<file path="config.mk">
export PLATFORM = asap7
export DESIGN_NAME = f1_light_sequencer
export DESIGN_NICKNAME = d
export VERILOG_FILES = /design/src/rtl/f1_light_sequencer.sv
export SDC_FILE = /design/constraint.sdc
export NUM_CORES = 1
export LEC_CHECK = 0
export BUFFER_PORTS_ARGS = -buffer_cell BUFx2_ASAP7_75t_R
export CORE_MARGIN = 1.5
export CORE_UTILIZATION = 54
export CORNER = WC
export DETAILED_ROUTE_END_ITERATION = 6
export MAX_ROUTING_LAYER = M5
export PLACE_DENSITY = 0.78
export SLEW_MARGIN = 30
export SYNTH_ARGS = -nofsm -noshare
export SYNTH_HDL_FRONTEND = slang
export SYNTH_SLANG_ARGS = --single-unit
</file>
<file path="constraint.sdc">
# times in ps, capacitances in fF
create_clock -name clk -period 571 [get_ports clk]
set_input_delay 85.65 -clock clk [delete_from_list [all_inputs] [get_ports clk]]
set_output_delay 85.65 -clock clk [all_outputs]
set_load 1 [all_outputs]
</file>
<file path="src/rtl/f1_light_sequencer.sv">
// F1 start-light sequencer: fills the lamp bar one lamp per STEP_MS ticks, holds
// all lamps for a pseudo-random interval, then extinguishes them with a one-cycle go.
//
//   state    | meaning
//   ---------+--------------------------------------------------------------
//   IDLE     | lamps off, waiting for start
//   LIGHTS   | lighting lamps, one every STEP_MS ticks
//   HOLD     | all lamps lit, counting the latched hold interval
//   WAIT_LOW | run finished, waiting for start to drop before re-arming
module f1_light_sequencer #(
  parameter int N_LEDS      = 10,
  parameter int STEP_MS     = 500,
  parameter int MIN_HOLD_MS = 200,
  parameter int RAND_BITS   = 11
) (
  input  logic              clk,
  input  logic              rst,
  input  logic              tick,
  input  logic              start,
  output logic [N_LEDS-1:0] ledr,
  output logic              go,
  output logic              busy,
  output logic [13:0]       hold_ms
);

  localparam int LED_CW = $clog2(N_LEDS + 1);
  localparam logic [13:0]       STEP_LAST = 14'(STEP_MS - 1);
  localparam logic [LED_CW-1:0] LED_LAST  = LED_CW'(N_LEDS - 1);
  localparam logic [13:0]       HOLD_BASE = 14'(MIN_HOLD_MS);

  typedef enum logic [1:0] {
    S_IDLE     = 2'd0,
    S_LIGHTS   = 2'd1,
    S_HOLD     = 2'd2,
    S_WAIT_LOW = 2'd3
  } state_t;

  state_t              state_q, state_d;
  logic [13:0]         ms_cnt_q, ms_cnt_d;
  logic [LED_CW-1:0]   led_cnt_q, led_cnt_d;
  logic [N_LEDS-1:0]   ledr_q, ledr_d;
  logic                go_q, go_d;
  logic [13:0]         hold_q, hold_d;
  logic [13:0]         lfsr_q, lfsr_d;
  logic                lfsr_fb;

  // Taps for x^14 + x^13 + x^12 + x^2 + 1; a nonzero seed keeps it out of zero.
  assign lfsr_fb = lfsr_q[13] ^ lfsr_q[12] ^ lfsr_q[11] ^ lfsr_q[1];

  always_ff @(posedge clk or posedge rst) begin
    if (rst) begin
      state_q   <= S_IDLE;
      ms_cnt_q  <= '0;
      led_cnt_q <= '0;
      ledr_q    <= '0;
      go_q      <= 1'b0;
      hold_q    <= '0;
      lfsr_q    <= 14'h0001;
    end else begin
      state_q   <= state_d;
      ms_cnt_q  <= ms_cnt_d;
      led_cnt_q <= led_cnt_d;
      ledr_q    <= ledr_d;
      go_q      <= go_d;
      hold_q    <= hold_d;
      lfsr_q    <= lfsr_d;
    end
  end

  always_comb begin
    state_d   = state_q;
    ms_cnt_d  = ms_cnt_q;
    led_cnt_d = led_cnt_q;
    ledr_d    = ledr_q;
    go_d      = 1'b0;
    hold_d    = hold_q;
    lfsr_d    = {lfsr_q[12:0], lfsr_fb};

    case (state_q)
      S_IDLE: begin
        ledr_d = '0;
        if (start) begin
          hold_d    = HOLD_BASE + 14'(lfsr_q[RAND_BITS-1:0]);
          ms_cnt_d  = '0;
          led_cnt_d = '0;
          state_d   = S_LIGHTS;
        end
      end

      S_LIGHTS: begin
        if (tick) begin
          if (ms_cnt_q == STEP_LAST) begin
            ms_cnt_d  = '0;
            ledr_d    = (ledr_q << 1) | N_LEDS'(1);
            led_cnt_d = led_cnt_q + LED_CW'(1);
            if (led_cnt_q == LED_LAST) begin
              state_d = S_HOLD;
            end
          end else begin
            ms_cnt_d = ms_cnt_q + 14'd1;
          end
        end
      end

      S_HOLD: begin
        ledr_d = '1;
        if (tick) begin
          if (ms_cnt_q == hold_q - 14'd1) begin
            ledr_d   = '0;
            go_d     = 1'b1;
            ms_cnt_d = '0;
            // A button still held at extinction must be released before re-arming.
            state_d  = start ? S_WAIT_LOW : S_IDLE;
          end else begin
            ms_cnt_d = ms_cnt_q + 14'd1;
          end
        end
      end

      S_WAIT_LOW: begin
        ledr_d = '0;
        if (!start) begin
          state_d = S_IDLE;
        end
      end

      default: begin
        state_d = S_IDLE;
        ledr_d  = '0;
      end
    endcase
  end

  assign ledr    = ledr_q;
  assign go      = go_q;
  assign busy    = (state_q != S_IDLE);
  assign hold_ms = hold_q;

endmodule

</file>
-- Yosys cells after proc, flatten, opt, wreduce, memory -nomap -nowiden
Cells that the tools add are included.
- word-level logic and storage cells: 64
- ROM bits: 0
- latch bits: 0
- register bits: 59
- memories kept: 0
- RAM bits: 0
- $mul: 0
- reductions and logical operators: 10
- shift-type cells: 0
- div/mod/pow operators: 0
- bitwise logic cells: 3
- mux-type cells: 27
- magnitude comparators: 0
- equality and inequality tests: 13
- $add $sub $neg: 4
- operators with widths (kind ; count):
    14-bit two-way mux ; 5
    14-bit case mux with 3 select lines ; 1
    10-bit two-way mux ; 4
    10-bit case mux with 3 select lines ; 1
    2-bit two-way mux ; 8
    14-bit by 1-bit adder with 14-bit output (second input constant) ; 1
    14-bit == test ; 1
    14-bit by 9-bit == test with 1-bit output (second input constant) ; 1
    2-bit != test (second input constant) ; 7
    14-bit by 1-bit subtractor with 14-bit output (second input constant) ; 1
    8-bit by 11-bit adder with 12-bit output (first input constant) ; 1
    4-bit two-way mux ; 3
    2-bit case mux with 4 select lines ; 1
    4-bit case mux with 2 select lines ; 1
    4-bit AND reduction ; 2
    7-bit AND reduction ; 1
    4-bit by 1-bit adder with 4-bit output (second input constant) ; 1
    2-bit == test (second input constant) ; 2
    4-bit == test (second input constant) ; 1
    2-bit AND reduction ; 2
    2-bit nonzero test ; 2
    1-bit two-way mux ; 3
    3-bit nonzero test ; 1
    1-bit bitwise XOR ; 3
    3 further kinds ; 3

-- Longest topological paths before layout
Gate-level depths: netlist of run 1.
- word-level depth: 5
- mapped depth: 10

-- Worst setup path after synthesis of run 1
No wires, ideal clock.
- path kind: register to register
- from: register ms_cnt_q[1]
- to: register ms_cnt_q[13]
- arrival time: 517.1 ps
- setup slack: 20.0 ps
- period minus slack after synthesis: 551.0 ps
- setup time: 33.9 ps
- path buffers: 1
- required time: 537.1 ps
- stages on the path, launching flop included: 10
- cells stage by stage: DFFASRHQNx1 -> OR3x1 -> OR2x2 -> BUFx5 -> OR3x1 -> OR2x2 -> OR3x1 -> OR2x2 -> XOR2x2 -> AND2x2
- longest elaborated chain between the ends: 4
- RTL lines (element ; line ; RTL):
    start: declaration ; 39 ; logic [13:0] ms_cnt_q, ms_cnt_d;
    start signal: assignment ; 61 ; ms_cnt_q <= ms_cnt_d;
    14-bit by 1-bit adder with 14-bit output, or another cell as far along ; 100, 115 ;
    14-bit two-way mux, on equally long branches ; 108, 92 ;
    14-bit two-way mux, on equally long branches ; 107, 91 ;
    14-bit case mux with 3 select lines * ; 79 ; case (state_q)
Every way passes the cells marked *; elsewhere a longest branch is shown, timed or not. The select of a mux whose other input is x is not followed.
A chain may end at the register's enable or synchronous reset.

-- Worst setup path after layout of run 1
- from: register hold_q[7] (netlist: hold_ms[7])
- to: register ms_cnt_q[9]
- longest elaborated chain between the ends: 5
- RTL lines (element ; line ; RTL):
    start: declaration ; 43 ; logic [13:0] hold_q, hold_d;
    start signal: assignment ; 65 ; hold_q <= hold_d;
    14-bit by 1-bit subtractor with 14-bit output ; 108 ; if (ms_cnt_q == hold_q - 14'd1) begin
    14-bit == test ; 108 ;
    14-bit two-way mux ; 108 ;
    14-bit two-way mux ; 107 ; if (tick) begin
    14-bit case mux with 3 select lines ; 79 ;
Every way passes these cells. The select of a mux whose other input is x is not followed.

==> metrics, run 1 <==
status finished, final reports clean; post-route minimum period 565 ps; Worst IR Drop VDD 0.00102 V; vias in the first global route 3,066; Congestion Overflow GR 0; Synth Register Bits 57; Final ANT Viol Nets 0; Worst setup EP type register; Synth warnings 1; post-route setup TNS 0 ps; H-Tree Depth 3; RSZ-0062 raised after global routing true; area grow syn2layout 16.7%; final hold vios 0; Final WS setup 5.84 ps; vias post-DR 3,419; Least-Margin Pin Slew 205 ps; total of max-cap violations 0; DRT Pass-1 Iters 4; DR DRC count 0; core area 86.8 um^2; commonest non-fill, non-tap cell in the layout BUFx2; Avg Cell Area, Syn 0.141 um^2; crit start category register; I/O Pins 30; Seq/Total Area, Yosys 0.445; Critical Setup Path Class reg -> reg; first-pass GRT wire length 1420 um; final instance area 56.7 um^2; Util after Layout 0.653; row cnt 34; Pwr per Cell Area 3000 nW/um^2; largest net degree at the start of global routing 58; CP max FO 10; cts bufs inserted 9; Initial Util 0.560; Finished Layout Cells 517; Worst Reg-to-Reg Cells 8; CTS tree built; Via density 6.61; Total Wirelength 865 um; routability congestion estimate 0.588; Mapped Area 48.6 um^2; wire per inst 1.67 um; port buffer count 27; Gate Count Post-Synth 344; die footprint 156 um^2; Cells after DPL 498; leakage 655 nW; Setup WS pre-CTS 10.8 ps; Post-DP Area 54.7 um^2; Max Slew Vio Count 0; CTS Buffer Depth 2; Total GRT Usage 0.0922; Die W 12.5 um; # diodes 0; nets 449; Worst Skew 9.13 ps; CTS clock-pin slew for the worst setup and hold paths 46 ps; post-DP HPWL 645 um; fmax 1.77 GHz; Fill cells 454; Worst Hold Class in -> async; crit path DAT 652 ps; layout cell share with drive strength beyond 1 0.343; total power 0.170 mW; CTS root buf BUFx2; FF-to-FF setup slack 6 ps; Die Ht 12.5 um; hold_ws 28.7 ps; Required @ worst endpoint 658 ps; # setup viols final 0; most frequent cells in the layout 63 x BUFx2, 61 x INVx1, 57 x DFFASRHQNx1, 57 x TIEHIx1; Slew HR 0.358; final worst path period share 0.990; worst-skew pair later-pin latency 94 ps; 1st-iter DRT viols 96; Clock Sinks 57; Distinct cells, synth 39; hold buffers post-CTS 0
cells in the mapped netlist (all sizes together):
library cell  instances  area share
INV                  62       0.056
DFFASRHQN            57        0.44
BUF                  22       0.044
AO21                 20       0.037
AND4                 17       0.039
NAND2                16       0.029
NOR2                 15       0.027
OA211                14       0.034
AND3                 13       0.023
AOI21                13       0.031
XNOR2                12       0.040
AND2                 11       0.020
OA21                 11       0.023
OR3                   8       0.014
AND5                  7       0.017
OR2                   7       0.013
XOR2                  7       0.023
AO221                 6       0.018
OAI21                 5       0.012
AO32                  4      0.0096
OR4                   4      0.0090
AOI22                 3      0.0090
NAND3                 2      0.0066
OR5                   2      0.0048
MAJ                   1      0.0027
OA22                  1      0.0030
OA31                  1      0.0045
OAI22                 1      0.0030
TIEHI                 1     0.00090
TIELO                 1     0.00090
what timing repair did:
| item | CTS | global route |
|---|---|---|
| gates resized for setup | 0 | 1 |
| endpoints found under the setup margin | 0 | 17 |
| setup buffers | 0 | 4 |
| hold endpoints to repair | 0 | 0 |
worst max-delay path, cell delays in order (launching register included):
cell         delay, ps
DFFASRHQNx1        110
AND4x2              74
AND4x1              57
XNOR2x1             35
AND5x1              62
AND4x2              62
OAI21x1             43
OA211x2             77
AO21x2              39
cells by family after synthesis:
group           count (synthesis)  share of synthesized area
xor+xnor                       19                     0.0630
fa+ha+maj                       1                    0.00270
other cells                     2                    0.00180
buf+inv                        84                      0.100
compound gates                 79                      0.184
flops                          57                      0.445
simple gates                  102                      0.203
registers in the layout, indices dropped and copies added (netlist names):
name	flops
ledr	10
hold_ms	12
lfsr_q	14
state_q	2
led_cnt_q	4
ms_cnt_q	14
go	1
worst paths after layout:
path,startpoint,endpoint
min in group clk,start,state_q[0]$_DFFE_PP0P_
worst max-delay path,hold_ms[7]$_DFFE_PP0P_,ms_cnt_q[9]$_DFFE_PP0P_
max in group asynchronous,rst,lfsr_q[0]$_DFF_PP1_
worst max register to register,hold_ms[7]$_DFFE_PP0P_,ms_cnt_q[9]$_DFFE_PP0P_
worst min register to register,lfsr_q[11]$_DFF_PP0_,lfsr_q[12]$_DFF_PP0_
worst min-delay path,rst,ledr[0]$_DFFE_PP0P_
layer usage:
metal,vias to the layer above,wire [um],share of wire,track usage
M7,-,0,0,-
M6,0,0,0,-
M5,0,31,0.036,0.0223
M4,33,74,0.086,0.0169
M3,193,429,0.50,0.143
M2,1891,329,0.38,0.163
M1,1302,-,-,-
report_power, final:
| part | leakage, nW | internal [mW] | total, mW | switching (mW) |
|---|---|---|---|---|
| sequential | 130 | 0.0677 | 0.0733 | 0.00546 |
| combinational | 498 | 0.0127 | 0.0264 | 0.0132 |
| clock | 27.0 | 0.0370 | 0.0705 | 0.0336 |
| total | 655 | 0.117 | 0.170 | 0.0522 |
cell type report:
type	count	area (um^2)	area share
inverters	62	2.76	0.0486
clock buffers	14	1.56	0.0275
multi-input cells	201	22.0	0.389
clock inverters	1	0.0729	0.00129
flip-flops and latches	57	21.6	0.381
tie cells	59	2.58	0.0455
repair buffers	55	4.08	0.0720
well taps	68	1.98	0.0350
No activity file was read; power rests on OpenSTA's default activity.
==> run 2: changes to the inputs <==
--- a/config.mk
+++ b/config.mk
@@ -12,6 +12,7 @@
 export DETAILED_ROUTE_END_ITERATION = 6
 export MAX_ROUTING_LAYER = M5
 export PLACE_DENSITY = 0.78
+export REMOVE_ABC_BUFFERS = 1
 export SLEW_MARGIN = 30
 export SYNTH_ARGS = -nofsm -noshare
 export SYNTH_HDL_FRONTEND = slang
==> run 2 against run 1 <==
Effect of this change:
- clock power decreased by 5.2%
- worst hold slack got worse by 1.2 ps
- critical endpoint is now ms_cnt_q[4]$_DFFE_PP0P_
- highest routed layer unchanged
- final cell count decreased by 0.39%
- count of clock-buffer cells in the layout decreased by 1
- critical path depth increased by 1
- largest cell class unchanged
- global-route usage increased by 0.11 points
- critical path type unchanged
- via count decreased by 0.44%
==> metrics, run 2 (same netlist as run 1, synthesis figures left out) <==
Worst path max stage delay 119 ps (+9 ps); CTS root buf BUFx2; die footprint 156 um^2 (unchanged); I/O Pins 30 (unchanged); Required @ worst endpoint 660 ps (+2 ps); CP max FO 11 (+1); CTS tree built; DR DRC count 0 (unchanged); final hold vios 0 (unchanged); Reg area 21.6 um^2 (unchanged); port buffer count 27 (unchanged); first-pass GRT wire length 1450 um (+2.1%); Setup WS pre-CTS 11.7 ps (+0.813 ps); area grow syn2layout 16.3%; CP cell instances BUFx3 -> XOR2x2 -> AND2x2 -> AO32x1 -> AND5x1 -> AND4x2 -> OAI21x1 -> OA211x2 -> AO21x2; H-Tree Depth 3 (unchanged); Total Wirelength 866 um (+0.12%); final worst path period share 0.996 (+0.00627); Worst IR Drop VDD 0.00103 V (+1.1%); Die Ht 12.5 um (unchanged); vias in the first global route 3,188 (+4.0%); Cells after DPL 496 (-0.40%); Worst Reg-to-Reg Cells 9 (+1); Fill cells 496 (+9.3%); multi-input logic area 22.1 um^2 (+0.26%); Util after Layout 0.651 (-0.00235); # diodes 0 (unchanged); post-route minimum period 569 ps (+3.58 ps); worst-skew pair later-pin latency 94 ps (about the same); hold buffers post-CTS 0 (unchanged); Finished Layout Cells 515 (-0.39%); RSZ-0062 raised after global routing true; Crit-path slowest cell DFFASRHQNx1; Least-Margin Pin Slew 183 ps (-22.1 ps); most frequent cells in the layout 61 x INVx1, 57 x BUFx2, 57 x DFFASRHQNx1, 57 x TIEHIx1; Worst Hold Class in -> async; Pwr per Cell Area 2960 nW/um^2 (-1.5%); layout cell share with drive strength beyond 1 0.340 (-0.00294); fmax 1.76 GHz (-0.63%); CTS clock-pin slew for the worst setup and hold paths 50 ps (+4 ps); 1st-iter DRT viols 101 (+5.2%); Final ANT Viol Nets 0 (unchanged); Initial Util 0.560 (unchanged); row cnt 34 (unchanged); status finished, final reports clean; cts bufs inserted 9 (unchanged); commonest non-fill, non-tap cell in the layout INVx1; # setup viols final 0 (unchanged); Critical Setup Path Class reg -> reg; Via density 6.61 (about the same); largest net degree at the start of global routing 31 (-47%); Worst Skew 9.86 ps (+0.726 ps); Final WS setup 2.26 ps (-3.58 ps); Congestion Overflow GR 0 (unchanged); crit start category register; Slew HR 0.428 (+0.0691); Total GRT Usage 0.0932 (+0.00107); routability congestion estimate 0.591 (+0.46%); CTS Buffer Depth 2 (unchanged); crit path DAT 658 ps (+6 ps); Die W 12.5 um (unchanged); total of max-cap violations 0 (unchanged); leakage 649 nW (-0.90%); DRT Pass-1 Iters 4 (unchanged); wire per inst 1.68 um (+0.50%); Clock Sinks 57 (unchanged); nets 446 (-0.67%); core area 86.8 um^2 (unchanged); post-DP HPWL 664 um (+2.9%); Worst setup EP type register; Max Slew Vio Count 0 (unchanged); vias post-DR 3,404 (-0.44%)
==> run 2: critical path, delay by kind of cell, from the launching register on <==
kind	cells	cell delay, ps
simple gates	3	149
buf+inv	1	41
xor+xnor	1	51
compound gates	4	201
flops	1	119
==> run 2: final timing paths <==
kind | startpoint | end | slack (ps)
setup / recovery | hold_ms[5]$_DFFE_PP0P_ | ms_cnt_q[4]$_DFFE_PP0P_ | 2
hold / removal | rst | lfsr_q[13]$_DFF_PP0_ | 28
setup reg to reg | hold_ms[5]$_DFFE_PP0P_ | ms_cnt_q[4]$_DFFE_PP0P_ | 2
hold reg to reg | lfsr_q[11]$_DFF_PP0_ | lfsr_q[12]$_DFF_PP0_ | 75
max in group asynchronous | rst | hold_ms[9]$_DFFE_PP0P_ | 376
min in group clk | start | state_q[0]$_DFFE_PP0P_ | 43
==> run 2: timing repair <==
item | in CTS | in global routing
endpoints found under the setup margin | 0 | 20
resized for setup | 0 | 2
setup buffers | 0 | 3
==> run 2: layer usage <==
| metal | part of all wire | routed length [um] | vias up | global-route usage |
|---|---|---|---|---|
| M1 | - | - | 1297 | - |
| M2 | 0.37 | 323 | 1876 | 0.159 |
| M3 | 0.51 | 441 | 199 | 0.147 |
| M4 | 0.081 | 70 | 32 | 0.0195 |
| M5 | 0.035 | 30 | 0 | 0.0228 |
| M6 | 0 | 0 | 0 | - |
| M7 | 0 | 0 | - | - |
==> run 2: where the power goes <==
part / leakage [nW] / switching [mW] / internal, mW
combinational: 494 / 0.0135 / 0.0130
sequential: 130 / 0.00540 / 0.0677
clock: 25.1 / 0.0350 / 0.0317
==> run 2: metrics by stage <==
| step | instance area (um^2) | hold WS (ps) | power (mW) | TNS, ps |
|---|---|---|---|---|
| 6_report | 56.5 | 27.5 | 0.167 | 0 |
| 5_1_grt | 56.5 | 25.4 | 0.173 | -8.77 |
| 4_1_cts | 56.2 | 26.4 | 0.167 | 0 |
| 3_5_place_dp | 54.6 | 81.7 | 0.102 | 0 |
| 3_3_place_gp | 54.6 | 79.5 | 0.101 | 0 |
| 2_1_floorplan | 48.9 | 76.9 | 0.0966 | -12.4 |
==> run 2: cell type report <==
| cell class | instances | share of cell area |
|---|---|---|
| multi-input combinational | 201 | 0.391 |
| clock inverter | 3 | 0.00439 |
| tie | 59 | 0.0457 |
| inverter | 62 | 0.0483 |
| tap | 68 | 0.0351 |
| timing repair buffer | 52 | 0.0695 |
| sequential | 57 | 0.383 |
| clock buffer | 13 | 0.0232 |
==> run 3: changes to the inputs <==
--- a/config.mk
+++ b/config.mk
@@ -6,12 +6,12 @@
 export NUM_CORES = 1
 export LEC_CHECK = 0
 export BUFFER_PORTS_ARGS = -buffer_cell BUFx2_ASAP7_75t_R
-export CORE_MARGIN = 1.5
-export CORE_UTILIZATION = 54
+export CORE_MARGIN = 1
+export CORE_UTILIZATION = 55
 export CORNER = WC
 export DETAILED_ROUTE_END_ITERATION = 6
 export MAX_ROUTING_LAYER = M5
-export PLACE_DENSITY = 0.78
+export PLACE_DENSITY_LB_ADDON = 0.25
 export REMOVE_ABC_BUFFERS = 1
 export SLEW_MARGIN = 30
 export SYNTH_ARGS = -nofsm -noshare
==> constraint.sdc (replaced) <==
# times in ps, capacitances in fF
create_clock -name clk -period 728 [get_ports clk]
set_input_delay 109.2 -clock clk [delete_from_list [all_inputs] [get_ports clk]]
set_output_delay 109.2 -clock clk [all_outputs]
set_load 1 [all_outputs]
==> run 3 against run 2 <==
Effect of this change:
- final area fell by 3.3%
- final cell count is 4.5% lower
- first-iteration DRC count grew 6.9%
- utilization shrank 1.4 points
- largest cell class unchanged
- via count fell by 4.2%
- critical endpoint is now ms_cnt_q[9]$_DFFE_PP0P_
- count of clock-buffer cells in the layout is the same
- total power fell by 22%
==> metrics, run 3 (same netlist as run 1, synthesis figures left out) <==
internal power 0.0875 mW (-22%); Pwr per Cell Area 2370 nW/um^2 (-20%); row cnt 34 (unchanged); CTS Buffer Depth 2 (unchanged); crit path DAT 688 ps (+30 ps); FF-to-FF setup slack 125 ps (+123 ps); Worst Skew 9.15 ps (-0.706 ps); leakage 605 nW (-6.9%); Fill cells 455 (-8.3%); commonest non-fill, non-tap cell in the layout INVx1; total of max-cap violations 0 (unchanged); post-CTS setup buffers 0 (unchanged); sw frac 0.320 (-0.00322); Post-DP Area 53.1 um^2 (-2.8%); multi-input logic area 22.0 um^2 (-0.33%); Slew HR 0.392 (-0.0355); nets 423 (-5.2%); Critical Setup Path Class reg -> reg; vias in the first global route 3,007 (-5.7%); Congestion Overflow GR 0 (unchanged); Initial Util 0.566 (+0.00647); Worst Reg-to-Reg Cells 8 (-1); first-pass GRT wire length 1380 um (-5.0%); CTS tree built; layout cell share with drive strength beyond 1 0.302 (-0.0382); final hold vios 0 (unchanged); Cells after DPL 476 (-4.0%); post-route minimum period 603 ps (+34.0 ps); post-DP HPWL 624 um (-6.0%); # diodes 0 (unchanged); Worst setup EP type register; most frequent cells in the layout 61 x INVx1, 57 x DFFASRHQNx1, 57 x TIEHIx1, 39 x BUFx2, 17 x AO21x1; CTS clock-pin slew for the worst setup and hold paths 48 ps (-2 ps); routability congestion estimate 0.595 (+0.63%); delay-heaviest family, CP simple AND/OR/NAND/NOR gates; Via density 6.63 (+0.31%); Reg power frac 0.447 (+0.009); vias post-DR 3,262 (-4.2%); Logic pwr share 0.153 (-0.009); Final ANT Viol Nets 0 (unchanged); core area 85.8 um^2 (-1.1%); final instance area 54.6 um^2 (-3.3%); Total Wirelength 835 um (-3.6%); Required @ worst endpoint 814 ps (+153 ps); clock power share 0.400 (about the same); status finished, final reports clean; RR Startpoint hold_ms[0]$_DFFE_PP0P_; Util after Layout 0.637 (-0.0141); Finished Layout Cells 492 (-4.5%); largest net degree at the start of global routing 58 (+87%); 1st-iter DRT viols 108 (+6.9%); CP max FO 12 (+1); DR DRC count 0 (unchanged); most used cell, CP AND4x2; Worst IR Drop VDD 0.000834 V (-19%); DRT Pass-1 Iters 4 (unchanged); CTS root buf BUFx2; port buffer count 27 (unchanged); Setup WS pre-CTS 134 ps (+123 ps); Worst Hold Class in -> async; die footprint 130 um^2 (-17%); fmax 1.66 GHz (-5.6%); wire per inst 1.70 um (+0.93%); worst-skew pair later-pin latency 92 ps (-2 ps); H-Tree Depth 3 (unchanged); Final WS setup 125 ps (+123 ps); Reg area 21.6 um^2 (unchanged); Max Slew Vio Count 0 (unchanged); cts bufs inserted 9 (unchanged); RSZ-0062 raised after global routing false; I/O Pins 30 (unchanged); post-CTS sizing 0 (unchanged); Total GRT Usage 0.109 (+0.0162); # setup viols final 0 (unchanged); Die Ht 11.4 um (-8.7%); Worst path max stage delay 117 ps (-2 ps); Worst R2R End ms_cnt_q[9]$_DFFE_PP0P_; CP cell instances AND4x2 -> AND4x1 -> XNOR2x1 -> AND5x1 -> AND4x2 -> OAI21x1 -> OA211x2 -> AO21x2; post-route setup TNS 0 ps (unchanged); hold buffers post-CTS 0 (unchanged); crit start category register; area grow syn2layout 12.5%; final worst path period share 0.828 (-0.168); WP buf/inv 0 (-1); Crit-path slowest cell DFFASRHQNx1; P_sw 0.0414 mW (-23%); Least-Margin Pin Slew 195 ps (+11.4 ps); Clock Sinks 57 (unchanged); Die W 11.4 um (-8.7%)
[run 3: cell count changes in the layout (fill, tap and decap cells not counted), sizes merged]
| cell | delta |
|---|---|
| BUF | -23 |
[run 3: how the worst max path moves through the flow]
stage	to	cells past startpoint	from	slack (ps)
6_report	ms_cnt_q[9]$_DFFE_PP0P_	8	hold_ms[0]$_DFFE_PP0P_	125
4_1_cts	ms_cnt_q[9]$_DFFE_PP0P_	8	hold_ms[4]$_DFFE_PP0P_	126
5_1_grt	led_cnt_q[2]$_DFFE_PP0P_	8	state_q[0]$_DFFE_PP0P_	108
3_3_place_gp	ms_cnt_q[8]$_DFFE_PP0P_	8	hold_ms[1]$_DFFE_PP0P_	142
2_1_floorplan	led_cnt_q[2]$_DFFE_PP0P_	8	state_q[0]$_DFFE_PP0P_	145
3_5_place_dp	ms_cnt_q[8]$_DFFE_PP0P_	8	hold_ms[1]$_DFFE_PP0P_	134
[run 3: layout make-up]
class | instances | area share
clock buffer | 13 | 0.0240
timing repair buffer | 29 | 0.0387
clock inverter | 3 | 0.00454
tap | 68 | 0.0363
tie | 59 | 0.0473
multi-input combinational | 201 | 0.403
sequential | 57 | 0.396
inverter | 62 | 0.0505
[run 3: worst reg2reg max path, stage delays in order, from the launching register on]
cell and delay [ps]:
DFFASRHQNx1 117, AND4x2 98, AND4x1 65, XNOR2x1 34
AND5x1 61, AND4x2 59, OAI21x1 45, OA211x2 80
AO21x2 39
[run 3: metal layers]
layer | GRT usage | up-vias | routed length [um]
M1 | - | 1251 | -
M2 | 0.199 | 1830 | 333
M3 | 0.165 | 152 | 416
M4 | 0.0201 | 29 | 58
M5 | 0.0285 | 0 | 26
M6 | - | 0 | 0
M7 | - | - | 0
[run 3: power groups by stage]
stage | Clock (mW) | Combinational (mW) | Sequential (mW)
2_1_floorplan | 0 | 0.0174 | 0.0585
3_3_place_gp | 0 | 0.0192 | 0.0593
3_5_place_dp | 0 | 0.0196 | 0.0594
4_1_cts | 0.0525 | 0.0196 | 0.0577
5_1_grt | 0.0552 | 0.0209 | 0.0581
6_report | 0.0519 | 0.0198 | 0.0579
[run 3: metrics by stage]
| stage | total power, mW | hold WS, ps |
|---|---|---|
| 2_1_floorplan | 0.0759 | 76.9 |
| 3_3_place_gp | 0.0785 | 79.9 |
| 3_5_place_dp | 0.0790 | 81.4 |
| 4_1_cts | 0.130 | 54.4 |
| 5_1_grt | 0.134 | 51.6 |
| 6_report | 0.130 | 55.1 |
